Note: the PDK is modified. The flow below ran on IHP SG13G2 with a modified .lib file, in which the cells' delays, pin capacitances and power were randomly rescaled. The results are therefore not those of the original IHP SG13G2. The other PDK files (.lef, .gds, wire RC) are unchanged.

--- config.mk ---
export PLATFORM = ihp-sg13g2
export DESIGN_NAME = dodec_reqsvc
export DESIGN_NICKNAME = d
export VERILOG_FILES = /design/src/rtl/dodec_reqsvc.sv
export SDC_FILE = /design/constraint.sdc
export NUM_CORES = 1
export LEC_CHECK = 0
export ABC_AREA = 0
export ABC_CLOCK_PERIOD_IN_PS = 2200
export BUFFER_PORTS_ARGS = -buffer_cell sg13g2_buf_4
export CAP_MARGIN = 20
export CORE_UTILIZATION = 50
export DETAILED_ROUTE_END_ITERATION = 10
export LIB_FILES = /design/modified/sg13g2_stdcell_typ_1p20V_25C.lib
export MAX_ROUTING_LAYER = Metal4
export PLACE_DENSITY_LB_ADDON = 0.25
export SLEW_MARGIN = 20
export SYNTH_ARGS = -nofsm -noshare
export SYNTH_HDL_FRONTEND = slang
export SYNTH_SLANG_ARGS = --single-unit
--- constraint.sdc ---
create_clock -name i_clk -period 2.2 [get_ports i_clk]
set_clock_uncertainty 0.2 [all_clocks]
set_input_delay 0.22 -clock i_clk [delete_from_list [all_inputs] [get_ports i_clk]]
set_output_delay 0.22 -clock i_clk [all_outputs]
set_load 0.01 [all_outputs]
--- src/rtl/dodec_reqsvc.sv ---
// Request latch and service sequencer for 12 attention lines in IBM bit order
// (bit1 = MSB, bit12 = LSB); offers the right-most eligible request over a valid/ack handshake.
module dodec_reqsvc #(
    parameter int unsigned TIMEOUT = 255,
    parameter int unsigned TW      = 8
) (
    input  logic        i_clk,
    input  logic        i_rst_n,
    input  logic [11:0] i_req,
    input  logic [11:0] i_mask,
    input  logic        i_clear,
    input  logic        i_ack,
    output logic        o_valid,
    output logic [3:0]  o_num,
    output logic        o_timeout,
    output logic [11:0] o_pending,
    output logic        o_any
);

    typedef enum logic [1:0] {
        S_IDLE,
        S_OFFER,
        S_GAP
    } state_t;

    localparam logic [TW-1:0] LP_TLIM = TW'((TIMEOUT == 0) ? 0 : TIMEOUT - 1);

    state_t        r_state, w_state_nx;
    logic [11:0]   r_pending, w_pending_nx;
    logic          r_valid, w_valid_nx;
    logic [3:0]    r_num, w_num_nx;
    logic          r_timeout, w_timeout_nx;
    logic [TW-1:0] r_cnt, w_cnt_nx;

    logic [11:0]   w_eligible;
    logic [3:0]    w_sel;
    logic [11:0]   w_clr;

    // Vector index i holds bit number 12-i; the lowest set index wins.
    function automatic logic [3:0] f_encode(input logic [11:0] v);
        logic [3:0] n;
        n = '0;
        for (int unsigned i = 0; i < 12; i++) begin
            if (v[i] && n == '0) begin
                n = 4'(12 - i);
            end
        end
        return n;
    endfunction

    assign w_eligible = r_pending & ~i_mask;
    assign w_sel      = f_encode(w_eligible);

    always_comb begin
        w_state_nx   = r_state;
        w_valid_nx   = r_valid;
        w_num_nx     = r_num;
        w_timeout_nx = 1'b0;
        w_cnt_nx     = r_cnt;
        w_clr        = '0;

        case (r_state)
            S_IDLE: begin
                if (w_eligible != '0) begin
                    w_num_nx   = w_sel;
                    w_valid_nx = 1'b1;
                    w_cnt_nx   = '0;
                    w_state_nx = S_OFFER;
                end
            end
            S_OFFER: begin
                if (i_ack) begin
                    w_clr      = 12'h001 << (4'd12 - r_num);
                    w_valid_nx = 1'b0;
                    w_num_nx   = '0;
                    w_state_nx = S_GAP;
                end else if (TIMEOUT != 0 && r_cnt == LP_TLIM) begin
                    w_clr        = 12'h001 << (4'd12 - r_num);
                    w_timeout_nx = 1'b1;
                    w_valid_nx   = 1'b0;
                    w_num_nx     = '0;
                    w_state_nx   = S_GAP;
                end else if (r_cnt != '1) begin
                    w_cnt_nx = r_cnt + 1'b1;
                end
            end
            S_GAP: begin
                w_state_nx = S_IDLE;
            end
            default: begin
                w_state_nx = S_IDLE;
            end
        endcase

        // A set arriving on the retire edge wins over the clear.
        w_pending_nx = (r_pending & ~w_clr) | i_req;

        if (i_clear) begin
            w_state_nx   = S_IDLE;
            w_valid_nx   = 1'b0;
            w_num_nx     = '0;
            w_timeout_nx = 1'b0;
            w_cnt_nx     = '0;
            w_pending_nx = i_req;
        end
    end

    always_ff @(posedge i_clk or negedge i_rst_n) begin
        if (!i_rst_n) begin
            r_state   <= S_IDLE;
            r_pending <= '0;
            r_valid   <= 1'b0;
            r_num     <= '0;
            r_timeout <= 1'b0;
            r_cnt     <= '0;
        end else begin
            r_state   <= w_state_nx;
            r_pending <= w_pending_nx;
            r_valid   <= w_valid_nx;
            r_num     <= w_num_nx;
            r_timeout <= w_timeout_nx;
            r_cnt     <= w_cnt_nx;
        end
    end

    assign o_valid   = r_valid;
    assign o_num     = r_num;
    assign o_timeout = r_timeout;
    assign o_pending = r_pending;
    assign o_any     = |r_pending;

endmodule

--- ihp-sg13g2_excerpts/config.mk ---
# From ihp-sg13g2/config.mk (excerpt)
# A value set with ?= is a default, which the design's own settings replace.
export DONT_USE_CELLS += \
sg13g2_lgcp_1 \
sg13g2_sighold \
sg13g2_slgcp_1 \
sg13g2_dfrbp_2
export IO_PLACER_V ?= Metal2
export IO_PLACER_H ?= Metal3
export MIN_ROUTING_LAYER    ?= Metal2
export MAX_ROUTING_LAYER    ?= Metal5
--- ihp-sg13g2_excerpts/tech.lef ---
# From ihp-sg13g2/lef/sg13g2_tech.lef (excerpt)
LAYER Metal2
  TYPE ROUTING ;
  DIRECTION VERTICAL ;
  PITCH 0.48 ;
  WIDTH 0.20 ;
END Metal2
LAYER Metal3
  TYPE ROUTING ;
  DIRECTION HORIZONTAL ;
  PITCH 0.42 ;
  WIDTH 0.20 ;
END Metal3
LAYER Metal4
  TYPE ROUTING ;
  DIRECTION VERTICAL ;
  PITCH 0.48 ;
  WIDTH 0.20 ;
END Metal4
LAYER Metal5
  TYPE ROUTING ;
  DIRECTION HORIZONTAL ;
  PITCH 0.42 ;
  WIDTH 0.20 ;
END Metal5
# From ihp-sg13g2/lef/sg13g2_stdcell.lef (excerpt)
SITE CoreSite
  CLASS CORE ;
  SIZE 0.48 BY 3.78 ;
END CoreSite
--- ihp-sg13g2_excerpts/setRC.tcl ---
# From ihp-sg13g2/setRC.tcl (excerpt)
# Resistance in kohm and capacitance in pF, per um of wire. Final timing uses extracted values instead.
set_layer_rc -layer Metal2 -resistance 2.53519E-03 -capacitance 1.69121E-04
set_layer_rc -layer Metal3 -resistance 1.54329E-03 -capacitance 1.82832E-04
set_layer_rc -layer Metal4 -resistance 6.31424E-04 -capacitance 1.66454E-04
set_layer_rc -layer Metal5 -resistance 6.84051E-04 -capacitance 8.57431E-05
set_wire_rc -signal -resistance 2.07259E-03 -capacitance 1.73072E-04
set_wire_rc -clock -resistance 2.48603E-03 -capacitance 1.44812E-04
--- ihp-sg13g2_excerpts/modified/cells.lib ---
/* modified .lib: these are not the original PDK's values */
/* An excerpt, not the whole library; the values are the modified ones that the flow read. Cells:
   for some kinds of gate, the type with the most instances after synthesis. Some cells of the worst
   setup path after layout are included. Delay tables are given for some arcs of that path, cut to
   the rows and columns near its slews and loads. Where several tables fit an arc's edges, the
   slowest sets its delay; tables that set no delay on this path are left out. The other tables are
   samples, cut to their first index points. Everything else is left out. */
/* /design/modified/sg13g2_stdcell_typ_1p20V_25C.lib (modified) */
library (sg13g2_stdcell_typ_1p20V_25C) {
  delay_model : table_lookup;
  capacitive_load_unit (1,pf);
  leakage_power_unit : "1pW";
  time_unit : "1ns";
  voltage_unit : "1V";
  input_threshold_pct_fall : 50;
  input_threshold_pct_rise : 50;
  nom_voltage : 1.2;
  output_threshold_pct_fall : 50;
  output_threshold_pct_rise : 50;
  slew_lower_threshold_pct_fall : 20;
  slew_lower_threshold_pct_rise : 20;
  slew_upper_threshold_pct_fall : 80;
  slew_upper_threshold_pct_rise : 80;
  power_lut_template (POWER_7x7ds1) {
    variable_1 : input_transition_time;
    variable_2 : total_output_net_capacitance;
  }
  lu_table_template (TIMING_DELAY_7x7ds1) {
    variable_1 : input_net_transition;
    variable_2 : total_output_net_capacitance;
  }
  power_lut_template (passive_POWER_7x1ds1) {
    variable_1 : input_transition_time;
  }
  cell (sg13g2_a21oi_1) {
    area : 9.072;
    cell_leakage_power : 54.949;
    pin (Y) {
      direction : "output";
      function : "!((A1*A2)+B1)";
    }
    pin (A1) {
      direction : "input";
      capacitance : 0.00322489;
    }
    pin (A2) {
      direction : "input";
      capacitance : 0.00326295;
    }
    pin (B1) {
      direction : "input";
      capacitance : 0.00307977;
    }
  }
  cell (sg13g2_a22oi_1) {
    area : 10.8486;
    pin (Y) {
      direction : "output";
      function : "!((A1*A2)+(B1*B2))";
      timing () {
        related_pin : "B1";
        timing_sense : negative_unate;
        timing_type : combinational;
        when : "(A1 * !A2)";
        cell_fall (TIMING_DELAY_7x7ds1) {
          index_1 ("0.3294, 0.6408, 1.263");
          index_2 ("0.001, 0.0234, 0.039");
          values ( \
            "0.137637, 0.341692, 0.44432", \
            "0.174397, 0.450453, 0.576728", \
            "0.222572, 0.611516, 0.776708" \
          );
        }
      }
    }
    pin (A1) {
      direction : "input";
      capacitance : 0.00332086;
    }
    pin (A2) {
      direction : "input";
      capacitance : 0.00331239;
    }
    pin (B1) {
      direction : "input";
      capacitance : 0.00325052;
    }
    pin (B2) {
      direction : "input";
      capacitance : 0.00322647;
    }
  }
  cell (sg13g2_and2_1) {
    area : 9.072;
    cell_leakage_power : 83.9421;
    pin (X) {
      direction : "output";
      function : "(A*B)";
      timing () {
        related_pin : "A";
        timing_sense : positive_unate;
        timing_type : combinational;
        cell_rise (TIMING_DELAY_7x7ds1) {
          index_1 ("0.0186, 0.0966, 0.174");
          index_2 ("0.001, 0.0234");
          values ( \
            "0.0855238, 0.174256", \
            "0.127048, 0.217036", \
            "0.154298, 0.245352" \
          );
        }
      }
    }
    pin (A) {
      direction : "input";
      capacitance : 0.00279682;
    }
    pin (B) {
      direction : "input";
      capacitance : 0.00278973;
    }
  }
  cell (sg13g2_buf_1) {
    area : 7.2576;
    cell_leakage_power : 51.849;
    pin (X) {
      direction : "output";
      function : "A";
      timing () {
        related_pin : "A";
        timing_sense : positive_unate;
        timing_type : combinational;
        cell_rise (TIMING_DELAY_7x7ds1) {
          index_1 ("0.0186, 0.0966, 0.174");
          index_2 ("0.001, 0.0234");
          values ( \
            "0.0745514, 0.172973", \
            "0.124461, 0.223842", \
            "0.155682, 0.256168" \
          );
        }
      }
    }
    pin (A) {
      direction : "input";
      capacitance : 0.00194652;
    }
  }
  cell (sg13g2_dfrbpq_1) {
    area : 48.9888;
    cell_leakage_power : 219.522;
    pin (Q) {
      direction : "output";
      function : "IQ";
      timing () {
        related_pin : "CLK";
        timing_sense : non_unate;
        timing_type : rising_edge;
        cell_fall (TIMING_DELAY_7x7ds1) {
          index_1 ("0.0186, 0.0966");
          index_2 ("0.001, 0.0234");
          values ( \
            "0.229885, 0.311586", \
            "0.285922, 0.367811" \
          );
        }
      }
    }
    pin (CLK) {
      direction : "input";
      capacitance : 0.00315744;
      internal_power () {
        rise_power (passive_POWER_7x1ds1) {
          index_1 ("0.0186, 0.0966, 0.174");
          values ( \
            "0.0123724, 0.0119398, 0.0119693" \
          );
        }
      }
    }
    pin (D) {
      direction : "input";
      capacitance : 0.00161837;
    }
    pin (RESET_B) {
      direction : "input";
      capacitance : 0.00579879;
    }
    ff (IQ,IQN) {
      clear : "RESET_B'";
      clocked_on : "CLK";
      next_state : "D";
    }
  }
  cell (sg13g2_inv_1) {
    area : 5.4432;
    cell_leakage_power : 42.8422;
    pin (Y) {
      direction : "output";
      function : "!(A)";
      timing () {
        related_pin : "A";
        timing_sense : negative_unate;
        timing_type : combinational;
        cell_rise (TIMING_DELAY_7x7ds1) {
          index_1 ("0.0966, 0.174, 0.3294");
          index_2 ("0.001, 0.0234, 0.039");
          values ( \
            "0.0661234, 0.211449, 0.286088", \
            "0.0821024, 0.26731, 0.350653", \
            "0.102007, 0.353724, 0.458847" \
          );
        }
      }
    }
    pin (A) {
      direction : "input";
      capacitance : 0.00217926;
    }
  }
  cell (sg13g2_nand2_1) {
    area : 7.2576;
    cell_leakage_power : 44.6851;
    pin (Y) {
      direction : "output";
      function : "!(A*B)";
    }
    pin (A) {
      direction : "input";
      capacitance : 0.00245304;
    }
    pin (B) {
      direction : "input";
      capacitance : 0.0025314;
    }
  }
  cell (sg13g2_nand4_1) {
    area : 10.8864;
    pin (Y) {
      direction : "output";
      function : "!(A*B*C*D)";
      timing () {
        related_pin : "D";
        timing_sense : negative_unate;
        timing_type : combinational;
        cell_fall (TIMING_DELAY_7x7ds1) {
          index_1 ("0.0186, 0.0966, 0.174");
          index_2 ("0.001, 0.0234");
          values ( \
            "0.0937406, 0.294806", \
            "0.122937, 0.327683", \
            "0.142945, 0.354183" \
          );
        }
      }
    }
    pin (A) {
      direction : "input";
      capacitance : 0.00244038;
    }
    pin (B) {
      direction : "input";
      capacitance : 0.00255879;
    }
    pin (C) {
      direction : "input";
      capacitance : 0.00257471;
    }
    pin (D) {
      direction : "input";
      capacitance : 0.00254944;
    }
  }
  cell (sg13g2_nor2b_1) {
    area : 9.072;
    cell_leakage_power : 67.7342;
    pin (Y) {
      direction : "output";
      function : "!(A+!B_N)";
      timing () {
        related_pin : "B_N";
        timing_sense : positive_unate;
        timing_type : combinational;
        cell_fall (TIMING_DELAY_7x7ds1) {
          index_1 ("0.0186, 0.0966");
          index_2 ("0.001, 0.0234");
          values ( \
            "0.0813216, 0.155828", \
            "0.127407, 0.203543" \
          );
        }
      }
      internal_power () {
        related_pin : "B_N";
        rise_power (POWER_7x7ds1) {
          index_1 ("0.0186, 0.0966, 0.174");
          index_2 ("0.001, 0.0234, 0.039");
          values ( \
            "0.00392926, 0.00407988, 0.00406912", \
            "0.00383953, 0.00403233, 0.0041167", \
            "0.0038095, 0.00398659, 0.00399273" \
          );
        }
      }
    }
    pin (A) {
      direction : "input";
      capacitance : 0.0026019;
    }
    pin (B_N) {
      direction : "input";
      capacitance : 0.00201668;
    }
  }
  cell (sg13g2_nor3_2) {
    area : 16.3296;
    pin (Y) {
      direction : "output";
      function : "!(A+B+C)";
      timing () {
        related_pin : "B";
        timing_sense : negative_unate;
        timing_type : combinational;
        cell_rise (TIMING_DELAY_7x7ds1) {
          index_1 ("0.0186, 0.0966");
          index_2 ("0.001, 0.0468, 0.078");
          values ( \
            "0.0892826, 0.371765, 0.56117", \
            "0.123156, 0.411913, 0.602066" \
          );
        }
      }
    }
    pin (A) {
      direction : "input";
      capacitance : 0.00512612;
    }
    pin (B) {
      direction : "input";
      capacitance : 0.0051191;
    }
    pin (C) {
      direction : "input";
      capacitance : 0.00495895;
    }
  }
  cell (sg13g2_o21ai_1) {
    area : 9.072;
    cell_leakage_power : 91.1808;
    pin (Y) {
      direction : "output";
      function : "!((A1+A2)*B1)";
      timing () {
        related_pin : "A1";
        timing_sense : negative_unate;
        timing_type : combinational;
        cell_rise (TIMING_DELAY_7x7ds1) {
          index_1 ("0.0966, 0.174, 0.3294");
          index_2 ("0.0234, 0.039, 0.0648");
          values ( \
            "0.348204, 0.494594, 0.7357", \
            "0.38592, 0.532847, 0.774238", \
            "0.454949, 0.608044, 0.852128" \
          );
        }
      }
      internal_power () {
        related_pin : "B1";
        rise_power (POWER_7x7ds1) {
          index_1 ("0.0186, 0.0966, 0.174");
          index_2 ("0.001, 0.0234");
          values ( \
            "0.00163983, 0.00213711", \
            "0.00149133, 0.00190857", \
            "0.0016349, 0.0017685" \
          );
        }
      }
    }
    pin (A1) {
      direction : "input";
      capacitance : 0.00377614;
    }
    pin (A2) {
      direction : "input";
      capacitance : 0.00374147;
    }
    pin (B1) {
      direction : "input";
      capacitance : 0.00359479;
    }
  }
  cell (sg13g2_or4_1) {
    area : 14.5152;
    cell_leakage_power : 54.608;
    pin (X) {
      direction : "output";
      function : "(A+B+C+D)";
      timing () {
        related_pin : "A";
        timing_sense : positive_unate;
        timing_type : combinational;
        cell_rise (TIMING_DELAY_7x7ds1) {
          index_1 ("0.0186, 0.0966, 0.174");
          index_2 ("0.001, 0.0234");
          values ( \
            "0.0763315, 0.155026", \
            "0.125012, 0.203533", \
            "0.158651, 0.238568" \
          );
        }
      }
    }
    pin (A) {
      direction : "input";
      capacitance : 0.00256197;
    }
    pin (B) {
      direction : "input";
      capacitance : 0.00247218;
    }
    pin (C) {
      direction : "input";
      capacitance : 0.00243975;
    }
    pin (D) {
      direction : "input";
      capacitance : 0.00235847;
    }
  }
}
# results with the modified .lib
# The excerpt's cells in the synthesized netlist
[synth_cells_by_type]
columns = ["cell", "n", "area_um2"]
rows = [
  ["o21ai_1", 29, 263.1],
  ["dfrbpq_1", 28, 1371.7],
  ["nand2_1", 22, 159.7],
  ["nor2b_1", 19, 172.4],
  ["a21oi_1", 11, 99.8],
  ["inv_1", 11, 59.9],
  ["nand4_1", 7, 76.2],
  ["nor3_2", 4, 65.3],
  ["buf_1", 4, 29.0],
  ["and2_1", 3, 27.2],
  ["a22oi_1", 2, 21.7],
  ["or4_1", 1, 14.5],
  ["types not in the excerpt (11)", 54, 533.4],
  ["total", 195, 2893.9],
]

# Cell delays on the worst setup path of the routed design
# Loads are pin plus wire capacitance. Wire resistance can move a delay away from a plain table lookup.
[layout_path_start]
kind = "flip-flop to flip-flop"
launch_clock_arrival_ns = 0.3046
[layout_arcs]
columns = ["cell", "pins", "edges", "input_wire_delay_ns", "input_slew_ns", "load_pF", "cell_delay_ns"]
rows = [
  ["dfrbpq_1", "CLK->Q", "rise->fall", 0.0000, 0.0764, 0.0143, 0.3200],
  ["nor2b_1", "B_N->Y", "fall->fall", 0.0001, 0.0776, 0.0129, 0.1563],
  ["nor3_2", "B->Y", "fall->rise", 0.0001, 0.0724, 0.0076, 0.1543],
  ["nand4_1", "D->Y", "rise->fall", 0.0001, 0.1192, 0.0208, 0.3110],
  ["o21ai_1", "A1->Y", "fall->rise", 0.0003, 0.2968, 0.0244, 0.4504],
  ["a22oi_1", "B1->Y", "rise->fall", 0.0004, 0.3852, 0.0054, 0.1873],
  ["inv_1", "A->Y", "fall->rise", 0.0001, 0.1423, 0.0028, 0.0892],
]
[layout_capture]
t_arrival_ns = 1.9740
required_ns = 2.1208
slack_ns = 0.1467

# results with the modified .lib
==> results.cfg <==
[outcome]
outcome = finished clean

[timing]
setup_viol = 0
rsz0062_at_grt = false
tightest_slew_ns = 0.386
holdWs_ns = 0.0245
worst_slack_ns = 0.147
setup-tns-final_ns = 0
fmax_mhz = 487
slew_violations = 0
post-route-period-util = 0.933
slew_headroom = 0.846
drv_fanout = 0
layout_min_cycle_time_ns = 2.05
hold_viol_final = 0

[grt]
globalRouteOverflowTotal = 0
grt_max_degree = 9
grt_first_pass_wirelength_mm = 10.6
first_global_vias = 1646
grtUsageTotal = 0.107
antenna_found_initial = 0

[critical_path]
crit_path_start = o_pending[1]
cp-end-kind = flop
rrSetupSlack_ns = 0.15
setup.worst_path.class = reg -> reg
cp.required_ns = 2.12
start_kind = flop
reg2reg_from = o_pending[1]
cp_max_fo = 5
cp.arrival_ns = 1.97

[clock_network]
numCtsBuffers = 5
postCtsSetupBuffers = 0
htreeDepth = 2
root_buffer = buf_4
clkTransAtPathRegs_ns = 0.08
cts_tree = done
clk_latency_ns = 0.31
cts_num_sinks = 28
cts_buffer_depth = 2

[logic_synthesis]
synth_cells = 195
syn_area_per_cell_um2 = 14.8
ys_seq_area_frac = 0.474
ys_types = 23
yosys_warnings = 1
netlist_area_mm2 = 0.00289
ys.flop_type = dfrbpq_1
synth-seq-cells = 28
syn_nets = 223

[power]
total_power_w = 0.00121
powerDensity_mw_per_mm2 = 310
p_leak_nw = 57.9
peakVddDrop_mv = 2.40

[die]
die_w_um = 111
rows = 19
io_pins = 47
design.die.area_mm2 = 0.0123
core_area_mm2 = 0.00541
n_tap_cell = 0
start_util = 0.535
dieHeight_um = 111

[cells_and_area]
synthToLayoutAreaGrowth_pct = 34.5
fillers = 248
nNetsFinal = 295
drive_gt1_frac = 0.234
antennaDiodeCount = 0

[drt]
drc_errors = 0
drtPass1Iterations = 4
first_iter_violations = 122
vias_per_cell = 6.12
wl_per_cell_um = 24.7
vias = 1623
ant_nets = 0
wl_mm = 6.56

[placed_design]
gp_congestion = 0.587
dp_hpwl_mm = 5.04
io_buffers = 46
pre_cts_ws_ns = 0.101

[min_path]
hold_path_class = in -> async

[job]
maxCapViolCount = 0
[critical path: stages, from the launching register on]
cell and delay, ns:
dfrbpq_1 0.32, nor2b_1 0.16, nor3_2 0.15, nand4_1 0.31, o21ai_1 0.45, a22oi_1 0.19
inv_1 0.09
[power by group]
group	total, W	internal (W)	switching [W]
registers	0.000836	0.000807	0.0000295
logic	0.000195	0.0000973	0.0000973
clock network	0.000175	0.0000671	0.000107
[what timing repair did]
action	4_1_cts	5_1_grt
gates resized for setup	0	4
hold buffers	12	0
setup endpoints to repair	0	13
hold endpoints to repair	12	0
[layer usage]
| layer | global-route usage | wire [um] | up-vias |
|---|---|---|---|
| Metal1 | - | - | 835 |
| Metal2 | 0.202 | 3380 | 723 |
| Metal3 | 0.115 | 2760 | 65 |
| Metal4 | 0.00195 | 419 | 0 |
| Metal5 | - | 0 | - |
[state kept, by name (all words and copies together), names as in the netlist]
register / flops
o_pending: 12
o_valid: 1
o_num: 4
r_state: 2
r_cnt: 8
o_timeout: 1
[cell usage after synthesis, drive strengths merged, types with 6 or more instances]
library cell	instances	area, um^2
o21ai	29	263
dfrbpq	28	1370
nand2	22	160
nor2b	22	210
nand2b	16	145
a21oi	12	114
inv	11	59.9
nor2	10	72.6
nor3	9	111
nand4	7	76.2
a21o	6	76.2
[placed cells by master, fill, tap and decap left out]
cell	n
inv_1	11
nor2b_2	3
dlygate4sd3_1	12
o21ai_1	29
a22oi_1	2
nand3b_1	2
nand4_1	7
dfrbpq_1	27
a21oi_1	11
buf_1	11
nand2_1	22
nor3_1	5
a21oi_2	1
or4_1	1
nand2b_1	16
nor2_1	10
nor3_2	4
dfrbpq_2	1
or3_1	1
nor4_2	1
buf_4	52
a21o_1	6
nor2b_1	19
nor4_1	3
nand3_1	5
and2_1	3
[through the flow]
step / util / instances / instance area, um^2
finish: 0.719 / 265 / 3890
floorplan: - / 195 / 2890
global route: 0.719 / 265 / 3890
global placement: 0.666 / 248 / 3610
CTS: 0.716 / 265 / 3870
detailed placement: 0.666 / 248 / 3610
[final cells by class]
| type | instances | area [um^2] | area share |
|---|---|---|---|
| multi-input cells | 151 | 1430 | 0.367 |
| clock buffers | 5 | 72.6 | 0.0186 |
| repair buffers | 70 | 958 | 0.246 |
| inverters | 11 | 59.9 | 0.0154 |
| flip-flops and latches | 28 | 1370 | 0.353 |
[cells by family after synthesis]
kind of cell | Yosys count | synth area share
buffers and inverters | 16 | 0.0357
and+or+nand+nor | 102 | 0.326
AOI/OAI and AO/OA | 49 | 0.164
DFF | 28 | 0.474
[final timing paths]
path                                endpoint  cells after the start
min in group i_clk                  r_cnt[3]                      4
worst max-delay path                o_num[3]                      6
max in group asynchronous       o_pending[9]                      2
worst max register to register      o_num[3]                      6
worst min-delay path                o_num[1]                      1
worst min register to register       o_valid                      2
Power figures use the tool's default switching activity.
